$ cat config.mk
export PLATFORM = ihp-sg13g2
export DESIGN_NAME = erm16_bus_unit
export DESIGN_NICKNAME = d
export VERILOG_FILES = /design/src/rtl/erm16_bus_unit.sv
export SDC_FILE = /design/constraint.sdc
export NUM_CORES = 2
export LEC_CHECK = 0
export BUFFER_PORTS_ARGS = -buffer_cell sg13g2_buf_2
export CAP_MARGIN = 20
export CORE_UTILIZATION = 55
export CTS_BUF_LIST = sg13g2_buf_2 sg13g2_buf_4 sg13g2_buf_8
export DETAILED_ROUTE_END_ITERATION = 8
export PLACE_DENSITY = 0.75
export SLEW_MARGIN = 20
export SYNTH_ARGS = -nofsm -noshare
export SYNTH_HDL_FRONTEND = slang
export SYNTH_MEMORY_MAX_BITS = 65536
export SYNTH_SLANG_ARGS = --single-unit
$ cat constraint.sdc
create_clock -name clk -period 2.21 [get_ports clk]
set_input_delay 0.221 -clock clk [delete_from_list [all_inputs] [get_ports clk]]
set_output_delay 0.221 -clock clk [all_outputs]
set_load 0.01 [all_outputs]
$ cat src/rtl/erm16_bus_unit.sv
// Memory/I-O bus unit behind the ERM16 core: word RAM, buffered input FIFO,
// single-entry output port and a status/control register with sticky interrupt.
module erm16_bus_unit #(
  parameter int AW         = 8,
  parameter int FIFO_DEPTH = 4
) (
  input  logic        clk,
  input  logic        rst,
  input  logic [15:0] ADDR_BUS,
  input  logic [15:0] DO,
  input  logic        wrmem,
  input  logic        ioe,
  input  logic        intreq,
  output logic [15:0] DI,
  input  logic [15:0] in_data,
  input  logic        in_valid,
  output logic        in_ready,
  output logic [15:0] out_data,
  output logic        out_valid,
  input  logic        out_ready,
  output logic        irq_flag
);
  localparam int PW = $clog2(FIFO_DEPTH);
  localparam int CW = PW + 1;

  logic [15:0]   ram  [2**AW];
  logic [15:0]   fifo [FIFO_DEPTH];
  logic [PW-1:0] rd_ptr, wr_ptr;
  logic [CW-1:0] count;
  logic          prev_ioe, prev_wr;
  logic [15:0]   prev_addr;
  logic          overflow, int_pending;

  logic [AW-1:0] maddr;
  logic          new_acc, fifo_empty, fifo_full, push, pop, flush, out_wr, ctl_wr;
  logic [15:0]   status;

  always_comb begin
    maddr      = ADDR_BUS[AW-1:0];
    // prev_ioe resets to 0, so the first I/O cycle after reset counts as new
    new_acc    = ioe && (!prev_ioe || ADDR_BUS != prev_addr || wrmem != prev_wr);
    fifo_empty = (count == '0);
    fifo_full  = (count == CW'(FIFO_DEPTH));
    in_ready   = !fifo_full;
    push       = in_valid && in_ready;
    pop        = new_acc && !wrmem && ADDR_BUS[1:0] == 2'd0 && !fifo_empty;
    out_wr     = new_acc && wrmem && ADDR_BUS[1:0] == 2'd1;
    ctl_wr     = new_acc && wrmem && ADDR_BUS[1:0] == 2'd3;
    flush      = ctl_wr && DO[2];
    status     = {8'h00, 3'(count), int_pending, overflow, out_valid, fifo_full, !fifo_empty};
    irq_flag   = int_pending;
  end

  // RAM and FIFO storage are not reset; only pointers/count define FIFO contents
  always_ff @(posedge clk) begin
    if (!ioe && wrmem) ram[maddr] <= DO;
    if (push && !flush) fifo[wr_ptr] <= in_data;
  end

  always_ff @(posedge clk or posedge rst) begin
    if (rst) begin
      DI          <= '0;
      out_data    <= '0;
      out_valid   <= 1'b0;
      overflow    <= 1'b0;
      int_pending <= 1'b0;
      rd_ptr      <= '0;
      wr_ptr      <= '0;
      count       <= '0;
      prev_ioe    <= 1'b0;
      prev_wr     <= 1'b0;
      prev_addr   <= '0;
    end else begin
      prev_ioe  <= ioe;
      prev_wr   <= wrmem;
      prev_addr <= ADDR_BUS;

      if (!ioe) DI <= ram[maddr];
      else begin
        case (ADDR_BUS[1:0])
          // address 0 keeps the captured word while the access is held
          2'd0: if (new_acc && !wrmem) DI <= fifo_empty ? 16'h0000 : fifo[rd_ptr];
          2'd1: DI <= out_data;
          2'd2: DI <= status;
          default: DI <= 16'h0000;
        endcase
      end

      if (out_wr) begin
        if (!out_valid || out_ready) begin
          out_data  <= DO;
          out_valid <= 1'b1;
        end else overflow <= 1'b1;
      end else if (out_valid && out_ready) out_valid <= 1'b0;

      if (ctl_wr && DO[1]) overflow <= 1'b0;
      if (intreq) int_pending <= 1'b1;
      else if (ctl_wr && DO[0]) int_pending <= 1'b0;

      if (flush) begin
        rd_ptr <= '0;
        wr_ptr <= '0;
        count  <= '0;
      end else begin
        if (push) wr_ptr <= wr_ptr + 1'b1;
        if (pop)  rd_ptr <= rd_ptr + 1'b1;
        case ({push, pop})
          2'b10:   count <= count + 1'b1;
          2'b01:   count <= count - 1'b1;
          default: count <= count;
        endcase
      end
    end
  end
endmodule

==> results.ini <==
[pwr]
p_comb_share_pct=6.6
power_frac_seq_pct=65.9
p_leak_nw=16600
power.total_mw=164
ir_drop_mv=13.9
p_sw_mw=26.6
p_sw_share_pct=16.2
intPower_mw=137
power_frac_clock_pct=27.4
power_density_nw_per_um2=378

[finish]
drive_gt1_share_pct=14.4
fillers=26900
area_growth_pct=21.4
final_nets=19200

[detailed_routing]
drtPass1Iterations=5
drtAntennaViolNets=0
via_per_inst=6.38
drc_errors=0
wl_per_cell_um=45.3
drtIter0Drc=9118
via_count=122000
wl_mm=869

[synthesis]
ys_seq_area_share_pct=57.8
avgSynthCellArea_um2=28.7
syn_inst=12400
synth_top_cell_area_share_pct=57.8
synth_ff_type=dfrbpq_1
ys_top_cells_by_count=mux2_1 (4387), dfrbpq_1 (4220), mux4_1 (1089), buf_4 (643), buf_1 (539)
synth_comb_area_leader=multiplexers
ys_types=39
synthMuxAreaShare_pct=33.9
synth_top_cell_by_area=dfrbpq_1
synth_compound_area_share_pct=1.34
synth-xor-area-share_pct=0.0934
synthSimpleGateAreaFrac_pct=1.80
yosys_warnings=1
netlist_area_um2=358000
yosys-top-cells-area=dfrbpq_1 (58%), mux2_1 (22%), mux4_1 (12%)
synth.most_common_cell=mux2_1
yosys_register_bits=4220

[timing]
drv_fanout=8
hold_violations=0
setup-violations-final=57
maxSlewHeadroom_pct=73.7
finalClockSkew_ns=0.0294
rsz0062_at_grt=yes
clock.fmax_ghz=0.418
period_share_pct=108
tightest_slew_ns=0.661
worst_slack_ns=-0.183
fin_tns_setup_ns=-2.77
finalMaxSlewViolations=0
min_period_ns=2.39
fin_hold_ws_ns=0.240

[status]
violations=fanout limit, setup timing
status=complete, but fails checks

[die]
fp.dieArea_um2=708000
die_y_um=841
die-width_um=841
initial_utilization_pct=55.4
io_pins=90
core_um2=646000
n_tap_cell=0
rows=212

[global_route]
grt_pass1_vias=129000
grt_pass1_wl_mm=1200
grt_max_degree=17
antenna_found_initial=24
overflow=0
grt_usage_pct=15.4

[clock_network]
cts_buffers=726
clk_pin_slew_ns=0.04
cts.sinks=4220
clk_latency_ns=0.66
clock_path_buffers=5
postCtsSetupRepairBufs=0
cts_root_buffer=buf_8
cts_htree_levels=7
cts_tree=done

[placement]
dpl_worst_slack_ns=-0.728
gp_congestion=0.716
dpl.hpwl_mm=689
place.port_buffers=89

[worst_hold_path]
whs_path_depth=3
hold_class=primary input to flop

[setup_path]
worstPathArrival_ns=2.92
crit_fanout=8
crit_type=primary input to flop
required_ns=2.73
critPathLaunchType=primary input
cp-end-kind=flop
r2r_cells=10

[run]
maxCapViolations=0

-- per-layer routing --
layer   track usage [%]  vias up  wire length (µm)
Metal5            0.949        -             17400
Metal4             2.14      537             57100
Metal3             25.7     4145            393000
Metal2             33.4    57800            402000
Metal1                -    59900                 -
-- layout by cell type, fill, tap and decap left out, types with 37 or more instances in the layout --
cell type      count
buf_2            617
a22oi_1          206
dfrbpq_1        4220
o21ai_1           61
nand2b_1          40
nor3_1            52
buf_4            555
nand2_1          282
buf_16           135
dlygate4sd3_1     82
mux4_1          1089
nor2_1           146
a21oi_1           56
buf_1           1272
buf_8           1431
nand4_1           37
mux2_1          4387
a221oi_1          84
nand3_1           65
tiehi           4160
-- flip-flops by register name (all words and copies together) (netlist names) --
signal,cells
ram,4096
fifo,64
DI,16
out_data,16
prev_addr,16
count,3
rd_ptr,2
wr_ptr,2
irq_flag,1
out_valid,1
overflow,1
prev_ioe,1
prev_wr,1
-- area by class of cell --
type / instances / area (µm²) / area share, %
repair buffers: 3347 / 46500 / 10.7
inverters: 19 / 112 / 0.0259
clock inverters: 3 / 21.8 / 0.00502
tie cells: 4160 / 30200 / 6.96
multi-input cells: 6682 / 133000 / 30.6
diodes: 17 / 92.5 / 0.0213
flip-flops and latches: 4220 / 207000 / 47.6
clock buffers: 745 / 17600 / 4.05
-- worst paths after layout --
kind                       slack, ns        start            end
setup / recovery               -0.18  ADDR_BUS[1]          DI[7]
hold / removal                  0.24        DO[8]     ram[38][8]
setup reg to reg                0.18  ram[246][8]          DI[8]
hold reg to reg                 0.31   ram[20][6]     ram[20][6]
max in group asynchronous       1.25          rst   prev_addr[2]
min in group asynchronous       0.40          rst  prev_addr[10]
-- power by group through the flow --
| stage | Clock (mW) | Sequential [mW] | Combinational [mW] |
|---|---|---|---|
| after global placement | 0 | 109 | 10.3 |
| after detailed placement | 0 | 109 | 10.4 |
| final | 45.0 | 108 | 10.9 |
| after floorplan | 0 | 109 | 7.15 |
| after CTS | 44.6 | 108 | 10.6 |
| after global routing | 47.5 | 108 | 11.4 |
-- cell families (layout without fill, tap and decap cells) --
logic type | after synthesis | after routing
buffers and inverters | 1543 | 4114
other | 1 | 4177
multiplexers | 5476 | 5476
flip-flops | 4220 | 4220
AND/OR/NAND/NOR | 753 | 753
AO/OA/AOI/OAI | 430 | 430
XOR/XNOR | 23 | 23
-- through the flow --
| stage | instance area [µm²] | instances | utilization, % |
|---|---|---|---|
| final | 434000 | 19200 | 67.2 |
| after global routing | 434000 | 19200 | 67.2 |
| after CTS | 434000 | 19200 | 67.2 |
| after detailed placement | 415000 | 18300 | 64.2 |
| after global placement | 415000 | 18300 | 64.2 |
| after floorplan | 388000 | 16600 | - |
-- worst max-delay path: stages --
cell and delay [ns]:
buf_2 0.28, buf_4 0.27, dlygate4sd3_1 0.41, buf_4 0.15, buf_2 0.18, mux4_1 0.18
mux2_1 0.22, a22oi_1 0.12, buf_2 0.16, nand3_1 0.33, nor4_2 0.25, a221oi_1 0.13
-- repair_timing --
action / CTS / global route
hold endpoints to repair: 234 / 3
hold buffers: 79 / 3
endpoints found under the setup margin: 0 / 4
gates resized for setup: 0 / 4
(Power assumes the default switching activity.)
